### src/rtl/enigma_ctrl.sv
// enigma_ctrl -- command sequencer for the Enigma rotor datapath.
//
// Accepts byte-level commands, holds the three rotor positions, applies the
// historical stepping rule (with the middle-rotor double-step) before every
// character, launches the substitution datapath and returns its result.
//
// Ports:
//   clk, rst_n             clock, asynchronous active-low reset
//   cmd_valid/op/data      command handshake input (op 3 bits, data 5 bits)
//   cmd_ready              high only while IDLE
//   dp_char, dp_pos_r/m/l  registered character and rotor offsets to datapath
//   dp_start               one-cycle launch strobe to the datapath
//   dp_result              datapath output, sampled DP_LATENCY cycles later
//   out_char, out_valid    last result and its one-cycle update pulse
//   err                    sticky error flag (cleared by RESET_POS or reset)
module enigma_ctrl #(
  parameter int DP_LATENCY = 2,
  parameter int NOTCH_R    = 21,
  parameter int NOTCH_M    = 4
) (
  input  logic       clk,
  input  logic       rst_n,
  input  logic       cmd_valid,
  input  logic [2:0] cmd_op,
  input  logic [4:0] cmd_data,
  output logic       cmd_ready,
  output logic [4:0] dp_char,
  output logic [4:0] dp_pos_r,
  output logic [4:0] dp_pos_m,
  output logic [4:0] dp_pos_l,
  output logic       dp_start,
  input  logic [4:0] dp_result,
  output logic [4:0] out_char,
  output logic       out_valid,
  output logic       err
);

  typedef enum logic [1:0] {
    ST_IDLE  = 2'd0,
    ST_STEP  = 2'd1,
    ST_DRIVE = 2'd2,
    ST_WAIT  = 2'd3
  } state_t;

  localparam logic [2:0] OP_LOAD_R  = 3'd1;
  localparam logic [2:0] OP_LOAD_M  = 3'd2;
  localparam logic [2:0] OP_LOAD_L  = 3'd3;
  localparam logic [2:0] OP_ENCRYPT = 3'd4;
  localparam logic [2:0] OP_RST_POS = 3'd5;

  localparam logic [4:0] NOTCH_R_V = 5'(NOTCH_R);
  localparam logic [4:0] NOTCH_M_V = 5'(NOTCH_M);
  // Last WAIT count value; unused when the datapath is combinational.
  localparam logic [2:0] WAIT_LAST = 3'((DP_LATENCY > 0) ? (DP_LATENCY - 1) : 0);

  state_t     state;
  state_t     state_nxt;
  logic [2:0] wait_cnt;
  logic       capture;
  logic       accept;
  logic       operand_ok;

  function automatic logic [4:0] inc26(input logic [4:0] v);
    return (v == 5'd25) ? 5'd0 : v + 5'd1;
  endfunction

  assign accept     = cmd_valid & cmd_ready;
  assign operand_ok = (cmd_data < 5'd26);

  always_ff @(posedge clk or negedge rst_n) begin
    if (!rst_n) state <= ST_IDLE;
    else        state <= state_nxt;
  end

  always_comb begin
    state_nxt = state;
    cmd_ready = 1'b0;
    dp_start  = 1'b0;
    capture   = 1'b0;
    case (state)
      ST_IDLE: begin
        cmd_ready = 1'b1;
        if (cmd_valid && cmd_op == OP_ENCRYPT && operand_ok) state_nxt = ST_STEP;
      end
      ST_STEP:  state_nxt = ST_DRIVE;
      ST_DRIVE: begin
        dp_start = 1'b1;
        if (DP_LATENCY == 0) begin
          capture   = 1'b1;
          state_nxt = ST_IDLE;
        end else begin
          state_nxt = ST_WAIT;
        end
      end
      ST_WAIT: begin
        if (wait_cnt == WAIT_LAST) begin
          capture   = 1'b1;
          state_nxt = ST_IDLE;
        end
      end
      default: state_nxt = ST_IDLE;
    endcase
  end

  // Command execution, rotor stepping and result capture.
  always_ff @(posedge clk or negedge rst_n) begin
    if (!rst_n) begin
      wait_cnt  <= 3'd0;
      dp_char   <= 5'd0;
      dp_pos_r  <= 5'd0;
      dp_pos_m  <= 5'd0;
      dp_pos_l  <= 5'd0;
      out_char  <= 5'd0;
      out_valid <= 1'b0;
      err       <= 1'b0;
    end else begin
      wait_cnt  <= (state == ST_WAIT) ? wait_cnt + 3'd1 : 3'd0;
      out_valid <= capture;
      if (capture) out_char <= dp_result;

      if (accept) begin
        case (cmd_op)
          OP_LOAD_R:  if (operand_ok) dp_pos_r <= cmd_data; else err <= 1'b1;
          OP_LOAD_M:  if (operand_ok) dp_pos_m <= cmd_data; else err <= 1'b1;
          OP_LOAD_L:  if (operand_ok) dp_pos_l <= cmd_data; else err <= 1'b1;
          OP_ENCRYPT: if (operand_ok) dp_char  <= cmd_data; else err <= 1'b1;
          OP_RST_POS: begin
            dp_pos_r <= 5'd0;
            dp_pos_m <= 5'd0;
            dp_pos_l <= 5'd0;
            err      <= 1'b0;
          end
          3'd6, 3'd7: err <= 1'b1;
          default: ;
        endcase
      end

      // Stepping decisions use the pre-step positions; a middle rotor sitting
      // on its notch carries itself and the left rotor (double-step).
      if (state == ST_STEP) begin
        dp_pos_r <= inc26(dp_pos_r);
        if (dp_pos_m == NOTCH_M_V) begin
          dp_pos_m <= inc26(dp_pos_m);
          dp_pos_l <= inc26(dp_pos_l);
        end else if (dp_pos_r == NOTCH_R_V) begin
          dp_pos_m <= inc26(dp_pos_m);
        end
      end
    end
  end

endmodule

### config.mk
export PLATFORM = ihp-sg13g2
export DESIGN_NAME = enigma_ctrl
export DESIGN_NICKNAME = d
export VERILOG_FILES = /design/src/rtl/enigma_ctrl.sv
export SDC_FILE = /design/constraint.sdc
export NUM_CORES = 1
export LEC_CHECK = 0
export BUFFER_PORTS_ARGS = -buffer_cell sg13g2_buf_4
export CAP_MARGIN = 20
export CORE_MARGIN = 25
export CORE_UTILIZATION = 50
export DETAILED_ROUTE_END_ITERATION = 10
export GPL_ROUTABILITY_DRIVEN = 0
export PLACE_DENSITY_LB_ADDON = 0.3
export SYNTH_ARGS = -nofsm -noshare
export SYNTH_HDL_FRONTEND = slang
export SYNTH_SLANG_ARGS = --single-unit
### constraint.sdc
create_clock -name clk -period 2.62 [get_ports clk]
set_input_delay 0.524 -clock clk [delete_from_list [all_inputs] [get_ports clk]]
set_output_delay 0.524 -clock clk [all_outputs]
set_load 0.03 [all_outputs]
Word-level counts from Yosys, hierarchy flattened
Cells that the tools add are included.
{ "classes": {"add_sub_neg": 4, "multipliers": 0, "div_mod_pow": 0, "order_cmp": 1, "eq_ne": 20, "shifts": 0, "mux": 28, "n_bitwise": 1, "reduce_logical": 12} }
{ "ops": {"columns": ["cell", "count"], "rows": [
  ["2-to-1 mux 5 bit", 15],
  ["one-hot mux 5 bit (2 select lines)", 3],
  ["equality test 5 bit, second input constant", 4],
  ["adder 5 x 1 -> 5 bit, second input constant", 3],
  ["equality test 3 bit, second input constant", 4],
  ["AND reduction 3 bit", 3],
  ["one-hot mux 2 bit (4 select lines)", 1],
  ["equality test 3 x 1 -> 1 bit, second input constant", 2],
  ["equality test 3 x 2 -> 1 bit, second input constant", 2],
  ["inequality test 2 bit, second input constant", 3],
  ["nonzero test 3 bit", 2],
  ["equality test 5 x 3 -> 1 bit, second input constant", 1],
  ["< comparator 5 bit, second input constant", 1],
  ["2-to-1 mux 1 bit", 5],
  ["equality test 2 bit, second input constant", 2],
  ["2-to-1 mux 2 bit", 2],
  ["OR reduction 4 bit", 1],
  ["adder 3 x 1 -> 3 bit, second input constant", 1],
  ["2-to-1 mux 3 bit", 1],
  ["inequality test 3 bit, second input constant", 1],
  ["one-hot mux 1 bit (3 select lines)", 1],
  ["equality test 2 x 1 -> 1 bit, second input constant", 1],
  ["logical AND 1 bit", 2],
  ["logical NOT 2 bit", 1],
  ["4 further kinds", 4]
]} }
{ "word_totals": {"ff_bits": 32, "latch_bits": 0, "ram_bits": 0, "rom_bits": 0, "input_bits": 16, "output_inout_bits": 29, "mem_count": 0} }

Logic depth before layout (Yosys ltp)
Gate-level depths: netlist (run 1).
{ "depth": {"word_depth": 7, "ltp_mapped": 6, "ltp_nobuf": 5} }

Worst setup path before layout (run 1)
OpenSTA, ideal clock, no wires.
{ "synth_timing": {"path_type": "in2reg", "from": "in cmd_data[2]", "to": "reg dp_pos_l[3]", "setup_ps": 122, "t_arrival_ps": 1265, "path_slack_ps": 1233, "stages": 6, "n_path_buf": 1, "path_cell_list": "o21ai_1 > or2_1 > buf_4 > and2_2 > mux2_1 > mux2_1"} }
{ "synth_via": {"elab_chain_len": 6} }
{ "synth_lines": {"columns": ["element", "line_no", "rtl"], "rows": [
  ["start, declared", "25", "input logic [4:0] cmd_data,"],
  ["< comparator 5 bit *", "68", "assign operand_ok = (cmd_data < 5'd26);"],
  ["2-to-1 mux 5 bit *", "125", "OP_LOAD_L: if (operand_ok) dp_pos_l <= cmd_data; else err <= 1'b1;"],
  ["one-hot mux 5 bit (2 select lines) *", "122", "case (cmd_op)"],
  ["2-to-1 mux 5 bit *", "121", "if (accept) begin"],
  ["2-to-1 mux 5 bit", "142", "if (dp_pos_m == NOTCH_M_V) begin"],
  ["2-to-1 mux 5 bit *", "140", "if (state == ST_STEP) begin"],
  ["end signal, assigned", "144", "dp_pos_l <= inc26(dp_pos_l);"],
  ["end, declared", "30", "output logic [4:0] dp_pos_l,"]
]} }
Mark *: on every way between the ends. The rest lies on a longest branch, timed or not.
A chain may end at the register's enable or synchronous reset.

Final worst setup path (run 1)
{ "layout_timing": {"from": "reg state[0]", "to": "out cmd_ready"} }
{ "layout_via": {"elab_chain_len": 2} }
{ "layout_lines": {"columns": ["element", "line_no", "rtl"], "rows": [
  ["start, declared", "56", "state_t state;"],
  ["start signal, assigned", "72", "else state <= state_nxt;"],
  ["logical NOT 2 bit", "80", "case (state)"],
  ["2-to-1 mux 1 bit", "80", null],
  ["end, declared", "26", "output logic cmd_ready,"]
]} }
No other way between the ends.

==> qor.csv, run 1 <==
metric;value;unit
viasPerCell;6.20;
wl_metal4;140;um
route.detailed.wl_per_inst;25.2;um
grt_remaining_overflow;0;
starting_density;52.1;%
path_clk_slew;40;ps
cts_resized;0;
register_area;1570;um2
drc;0;
maxCapViolCount;0;
clock_path_buffers;2;
nWellTaps;0;
critPathLaunchType;flip-flop;
fanout_violations;0;
crit_arrival;900;ps
io_buffers;44;
clk_latency;220;ps
postSynthNetCount;231;
grt_antenna_before_repair;0;
critical_path_class;flip-flop to primary output;
ys.flop_type;dfrbpq_1;
synth.distinct_cells;29;
chipWidth;132;um
drive_gt1_share;22.3;%
synth_warnings;1;
multi_input_comb_area;1660;um2
final_setup_fails;0;
ant_nets;0;
die_h;132;um
synthTopCellsByArea;dfrbpq_1 (46%), mux2_1 (7.0%), nand3_1 (6.4%), nand2_1 (4.1%), a21oi_1 (3.8%);
post-synth-top-area-cell;dfrbpq_1;
max-vdd-ir-drop;3.85;mV
synth_seq_cells;32;
tritoncts_num_sinks;32;
dr.first_iter.drc_count;132;
layout.nets;292;
hp-class;flip-flop to flip-flop;
timing.critical_path.fanout_max;7;
worst_slew_margin_relative_to_its_limit;85.0;%
tightestPinTransition;376;ps
detailroute.via_count;1699;
postRouteWirelength;6890;um
synth.top_cell.area_share;46.4;%
vias_in_the_first_global_route;1719;
synthMuxAreaShare;6.99;%
synth.avg_cell_area;15.7;um2
cts_tree;done;
finalClockSkew;3.26;ps
min_period_over_period;54.2;%
power.leakage;0.166;uW
routedLengthmetal2;3650;um
run_status;finished clean;
fillCellCount;360;
grt_resource_usage_total;5.59;%
post_synth_instance_area;3380;um2
layout_min_cycle_time;1420;ps
drt_pass1_iterations;4;
slew_violations;0;
rows;21;
core_area;6480;um2
fin_util;64.3;%
die-area;17500;um2
detailed_place_hpwl;5560;um
largest_net_degree_at_the_start_of_global_routing;9;
synth_comb_area_leader;simple AND/OR/NAND/NOR gates;
synth_compound_area_share;12.6;%
cts_made_buffers;9;
endpoint_kind;primary output;
grt_pass1_wl;10900;um
grt_setup_unrepaired;false;
number_of_h_tree_branching_levels;3;
num_antenna_cells;0;
synthXorXnorAreaFrac;0.430;%
simple_gate_share_of_the_synthesized_area;29.2;%
cts-hold-fix-buffers;0;
finalHoldViolations;0;
clock_root_buffer;buf_4;
post-place-cells;265;
worst_ep_required_time;2100;ps
seq_area_frac_synth;46.4;%
wl_metal3;3110;um
stdcell_count;274;
io_pins;45;
final.setup.tns;0;ps
synth.cells.most_frequent;dfrbpq_1 (32), nand3_1 (24), nand2_1 (19), nor2_1 (16);
achievable-frequency;704;MHz
power.density_cell_area;533;nW/um2
synth_cells;215;
ff2ff_setup_slack;1290;ps
synth_most_common_cell;dfrbpq_1;
areaGrowthSynthToFinish;23.3;%
cts_post_setup_buffers_inserted;0;
[cell families after synthesis]
family          after synthesis
compound gates               41
xor+xnor                      1
buf+inv                      20
flops                        32
mux                          13
simple gates                108
[critical path: stages (launching register included)]
cell and delay, ps:
dfrbpq_1 230, or2_1 200, inv_1 110, buf_4 140
[worst paths after layout]
check / startpoint / end / cells after the start
min in group asynchronous: rst_n / dp_char[1] / 1
max in group asynchronous: rst_n / wait_cnt[2] / 2
worst max-delay path: state[0] / cmd_ready / 3
worst max register to register: state[1] / dp_pos_l[2] / 5
worst min-delay path: wait_cnt[0] / wait_cnt[0] / 1
worst min register to register: wait_cnt[0] / wait_cnt[0] / 1
[power breakdown]
group | switching [uW] | internal [uW]
Clock | 106 | 125
Combinational | 482 | 417
Sequential | 131 | 955
[cell type report]
cell class | count | area share (%)
Multi-Input combinational cell | 163 | 39.9
Inverter | 13 | 1.70
Clock buffer | 9 | 3.14
Timing Repair Buffer | 57 | 17.6
Sequential cell | 32 | 37.7
[registers in the layout, indices dropped and copies added, names as in the netlist]
signal	count
dp_char	5
dp_pos_l	5
dp_pos_m	5
dp_pos_r	5
err	1
out_char	5
out_valid	1
state	2
wait_cnt	3
[layer usage]
layer	track usage [%]	vias up	share of wire, %
Metal1	-	904	-
Metal2	13.9	766	53
Metal3	8.97	29	45
Metal4	0	0	2.0
Metal5	0	-	0
[cells in the final DEF, fill, tap and decap left out, types with 13 or more instances in the layout]
| master | count |
|---|---|
| buf_1 | 13 |
| a21oi_1 | 14 |
| inv_1 | 13 |
| mux2_1 | 13 |
| nand2b_1 | 14 |
| nand2_1 | 19 |
| dfrbpq_1 | 32 |
| nor2_1 | 16 |
| buf_4 | 53 |
| nand3_1 | 24 |
| o21ai_1 | 13 |
[metrics by stage]
step | total power, uW | area (um2) | setup slack, ps | hold slack (ps)
after detailed placement | 2010 | 4030 | 1030 | 287
after global placement | 1990 | 4030 | 1080 | 278
after floorplan | 1630 | 3380 | 1230 | 257
after CTS | 2240 | 4160 | 1170 | 297
final | 2220 | 4160 | 1200 | 295
after global routing | 2350 | 4160 | 1100 | 317
No activity file was read; power rests on OpenSTA's default activity.
==> run 2: changes to the inputs <==
==> constraint.sdc (replaced) <==
create_clock -name clk -period 1.15 [get_ports clk]
set_input_delay 0.23 -clock clk [delete_from_list [all_inputs] [get_ports clk]]
set_output_delay 0.23 -clock clk [all_outputs]
set_load 0.03 [all_outputs]
==> run 2 against run 1 <==
Effect of this change: clock skew shrank 1.8 ps; non-clock buffer count up 28; critical path depth is 3 higher; total power is 130% higher; count of clock-buffer cells in the layout unchanged; setup slack worse by 1100 ps; hold slack got worse by 88 ps; wire length up 3.8%; first-iteration DRC count increased by 3.0%; sequential share of layout area decreased by 1.9 points.
==> qor.csv, run 2 (synthesis gave the netlist of run 1 again) <==
metric;value;unit
finalHoldViolations;0;
cts_made_buffers;9;
tightestPinTransition;272;ps
layout.nets;320;
max-vdd-ir-drop;5.93;mV
cts_tree;done;
drive_gt1_share;23.5;%
final.setup.tns;0;ps
chipWidth;132;um
fillCellCount;336;
grt_setup_unrepaired;false;
power.leakage;0.156;uW
ant_nets;0;
areaGrowthSynthToFinish;30.1;%
power.density_cell_area;1160;nW/um2
rows;21;
io_buffers;44;
final_cell_mix;buf_4 (53), buf_1 (37), dfrbpq_1 (31), nand3_1 (24), nand2_1 (19);
min_period_over_period;93.6;%
crit_arrival;1170;ps
grt_remaining_overflow;0;
fanout_violations;0;
layout_min_cycle_time;1080;ps
vias_in_the_first_global_route;1799;
detailed_place_hpwl;5720;um
tritoncts_num_sinks;32;
run_status;finished clean;
clock_path_buffers;2;
grt_pass1_wl;11200;um
io_pins;45;
critPathLaunchType;flip-flop;
postRouteWirelength;7160;um
endpoint_kind;flip-flop;
largest_net_degree_at_the_start_of_global_routing;9;
route.detailed.wl_per_inst;23.7;um
number_of_h_tree_branching_levels;3;
final_setup_fails;0;
worst_slew_margin_relative_to_its_limit;89.2;%
drc;0;
timing.critical_path.fanout_max;6;
maxCapViolCount;0;
clock_root_buffer;buf_4;
final_common_cell;buf_4;
die-area;17500;um2
clk_latency;220;ps
grt_resource_usage_total;5.77;%
p_total;5110;uW
drt_pass1_iterations;4;
num_antenna_cells;0;
die_h;132;um
starting_density;52.1;%
grt_antenna_before_repair;0;
viasPerCell;5.89;
achievable-frequency;929;MHz
detailroute.via_count;1779;
cts-hold-fix-buffers;0;
finalClockSkew;1.47;ps
core_area;6480;um2
nWellTaps;0;
worst_ep_required_time;1240;ps
slew_violations;0;
dr.first_iter.drc_count;136;
hp-class;primary input to asynchronous set/reset pin;
path_clk_slew;40;ps
critical_path_class;flip-flop to flip-flop;
run 2: per-stage QoR:
stage / utilization, % / cell area (um2) / hold WS, ps / setup slack [ps] / instances
global route: 67.8 / 4390 / 183 / 1.56 / 302
floorplan: - / 3380 / 257 / 54.8 / 215
global placement: 65.3 / 4230 / 273 / -1.88 / 292
detailed placement: 65.3 / 4230 / 277 / -14.2 / 292
CTS: 67.3 / 4360 / 197 / 32.0 / 301
finish: 67.8 / 4390 / 207 / 73.3 / 302
run 2: area by class of cell:
| type | instances | area (um2) | share of cell area (%) |
|---|---|---|---|
| multi-input combinational | 163 | 1680 | 38.2 |
| sequential | 32 | 1570 | 35.7 |
| timing repair buffer | 85 | 943 | 21.5 |
| clock buffer | 9 | 131 | 2.97 |
| inverter | 13 | 72.6 | 1.65 |
run 2: timing repair:
action                                  in CTS  in global routing
setup buffers                                0                  1
gates resized for setup                      0                  7
endpoints found under the setup margin       0                  9
run 2: worst paths after layout:
path,start,end,slack [ps],depth (start not counted)
min in group clk,dp_result[3],out_char[3],210,2
setup reg to reg,state[1],dp_pos_m[1],70,6
max in group asynchronous,rst_n,dp_pos_m[1],630,2
hold / removal,rst_n,dp_char[2],210,1
hold reg to reg,wait_cnt[0],wait_cnt[0],290,1
setup / recovery,state[1],dp_pos_m[1],70,6
run 2: where the power goes:
group          switching, uW  internal [uW]
Combinational           1170           1000
Clock                    244            285
Sequential               232           2180
Total                   1650           3460
run 2: critical path: stages (launching register included):
cell and delay (ps):
dfrbpq_2 200, or2_2 190, nor4_2 140, buf_2 130, and2_1 120, a221oi_1 90
a21oi_1 80
run 2: metal layers:
metal	share of wire (%)	wire length (um)	GRT usage, %
Metal3	44	3130	8.87
Metal4	3.8	275	0
Metal5	0.50	36	0
Metal2	52	3720	14.9
==> run 3: changes to the inputs <==
--- a/config.mk
+++ b/config.mk
@@ -5,10 +5,11 @@
 export SDC_FILE = /design/constraint.sdc
 export NUM_CORES = 1
 export LEC_CHECK = 0
+export ABC_AREA = 1
 export BUFFER_PORTS_ARGS = -buffer_cell sg13g2_buf_4
 export CAP_MARGIN = 20
 export CORE_MARGIN = 25
-export CORE_UTILIZATION = 50
+export CORE_UTILIZATION = 49
 export DETAILED_ROUTE_END_ITERATION = 10
 export GPL_ROUTABILITY_DRIVEN = 0
 export PLACE_DENSITY_LB_ADDON = 0.3
==> run 3 against run 2 <==
Effect of this change: count of clock-buffer cells in the layout did not move; final cell count rose by 2.6%; register-to-register slack improved by 20 ps; via count fell by 1.9%; wire length fell by 1.7%; combinational power fell by 17%; synthesized cell count rose by 11%; synthesized area fell by 1.5%; largest power group unchanged.
==> qor.csv, run 3 <==
metric;value;unit
rows;21;
path_clk_slew;40;ps
io_pins;45;
slew_violations;0;
clk_latency;230;ps
pwr-share-clk;11.4;%
timing.critical_path.fanout_max;6;
route.detailed.wl_per_inst;22.7;um
fanout_violations;0;
synth_comb_area_leader;simple AND/OR/NAND/NOR gates;
post-synth-top-area-cell;dfrbpq_1;
seq_area_frac_synth;47.1;%
drc;0;
worst_ep_required_time;1240;ps
simple_gate_share_of_the_synthesized_area;28.3;%
grt_antenna_before_repair;0;
synth.distinct_cells;23;
core_area;6480;um2
clock_root_buffer;buf_4;
nWellTaps;0;
ys.flop_type;dfrbpq_1;
stdcell_count;310;
grt_setup_unrepaired;false;
run_status;finished clean;
post_synth_instance_area;3330;um2
drive_gt1_share;24.5;%
synth_most_common_cell;nand2_1;
fin_util;65.5;%
worst_slew_margin_relative_to_its_limit;91.4;%
cts_tree;done;
starting_density;51.3;%
synth_compound_area_share;13.0;%
vias_in_the_first_global_route;1799;
synthMuxAreaShare;2.73;%
pwr-share-comb;38.0;%
power.density_cell_area;1130;nW/um2
cts_made_buffers;9;
grt_pass1_wl;11200;um
postRouteWirelength;7030;um
p_sw_share;32.4;%
final_setup_fails;0;
cp-startpoint;state[0];
max-vdd-ir-drop;7.29;mV
final.setup.tns;0;ps
areaGrowthSynthToFinish;27.5;%
drt_pass1_iterations;4;
detailed_place_hpwl;5720;um
final_area;4240;um2
synth.avg_cell_area;14.0;um2
worst_hold_slack;190;ps
net-switching-power;1550;uW
power.leakage;0.165;uW
postSynthNetCount;254;
achievable-frequency;942;MHz
die_h;132;um
tritoncts_num_sinks;32;
synth.cells.most_frequent;nand2_1 (53), dfrbpq_1 (32), inv_1 (32), o21ai_1 (24), nand3_1 (18);
synth_warnings;1;
number_of_h_tree_branching_levels;3;
fillCellCount;341;
critical_path_class;flip-flop to flip-flop;
finalHoldViolations;0;
viasPerCell;5.63;
io_buffers;44;
tightestPinTransition;216;ps
intPower;3240;uW
num_antenna_cells;0;
cts-hold-fix-buffers;0;
layout.nets;328;
synthXorXnorAreaFrac;1.75;%
seqPwrFrac;50.6;%
synthTopCellsByArea;dfrbpq_1 (47%), nand2_1 (12%), o21ai_1 (6.5%), inv_1 (5.2%), nand3_1 (4.9%);
worstReg2RegStart;state[0];
largest_net_degree_at_the_start_of_global_routing;9;
detailroute.via_count;1746;
post-place-cells;301;
grt_remaining_overflow;0;
final_cell_mix;nand2_1 (53), buf_4 (53), inv_1 (32), dfrbpq_1 (31), o21ai_1 (24);
crit_arrival;1150;ps
chipWidth;132;um
register_area;1570;um2
min_period_over_period;92.3;%
die-area;17500;um2
hp-class;primary input to flip-flop;
critPathLaunchType;flip-flop;
maxCapViolCount;0;
synth.top_cell.area_share;47.1;%
clock_path_buffers;2;
synth_seq_cells;32;
grt_resource_usage_total;5.81;%
endpoint_kind;flip-flop;
synth_cells;238;
dr.first_iter.drc_count;86;
cell_area_after_placement;4100;um2
timing.hold.worst.start;cmd_data[1];
ant_nets;0;
finalClockSkew;7.35;ps
multi_input_comb_area;1530;um2
layout_min_cycle_time;1060;ps
[run 3: final timing paths]
kind                                     to  slack, ps  depth (start not counted)
worst min register to register  wait_cnt[0]        290                          1
worst max-delay path            dp_pos_r[3]         90                          7
max in group asynchronous        dp_char[4]        660                          2
worst min-delay path             dp_char[1]        190                          3
min in group asynchronous       dp_pos_l[3]        220                          1
worst max register to register  dp_pos_r[3]         90                          7
[run 3: cell families (layout without fill, tap and decap cells)]
group / after synthesis / after routing
simple gates: 113 / 113
compound gates: 46 / 46
buf+inv: 38 / 110
flops: 32 / 32
mux: 5 / 5
xor+xnor: 4 / 4
[run 3: layout make-up]
type	count	share of cell area [%]
Clock buffer	9	3.08
Multi-Input combinational cell	168	36.1
Timing Repair Buffer	64	18.6
Sequential cell	32	37.0
Inverter	37	5.22
[run 3: timing repair]
| item | in CTS | in global routing |
|---|---|---|
| hold endpoints to repair | 0 | 0 |
| resized for setup | 0 | 2 |
| setup buffers | 0 | 0 |
| setup endpoints to repair | 0 | 7 |
[run 3: per-stage QoR]
| stage | setup WS, ps | total power (uW) |
|---|---|---|
| 2_1_floorplan | 77.2 | 3460 |
| 3_3_place_gp | 24.5 | 4240 |
| 3_5_place_dp | 4.97 | 4290 |
| 4_1_cts | 57.2 | 4840 |
| 5_1_grt | 3.64 | 5080 |
| 6_report | 88.6 | 4800 |
[run 3: routing by layer]
layer   up-vias  share of wire (%)  routed length [um]  track usage (%)
Metal5        -                  0                   0                0
Metal4        0                1.5                 106                0
Metal3       20                 46                3250             9.23
Metal2      777                 52                3680             14.6
Metal1      949                  -                   -                -
[run 3: power by group through the flow]
| stage | clock (uW) | combinational (uW) | sequential, uW |
|---|---|---|---|
| 6_report | 546 | 1820 | 2430 |
| 3_3_place_gp | 0 | 1810 | 2430 |
| 5_1_grt | 612 | 1980 | 2480 |
| 4_1_cts | 563 | 1850 | 2430 |
| 3_5_place_dp | 0 | 1840 | 2440 |
| 2_1_floorplan | 0 | 713 | 2750 |
[run 3: critical path: stages, from the launching register on]
cell,delay [ps]
dfrbpq_1,250
nand2_2,110
buf_1,150
a21oi_1,150
nand3_1,100
nand2_1,50
nand2_1,60
o21ai_1,50
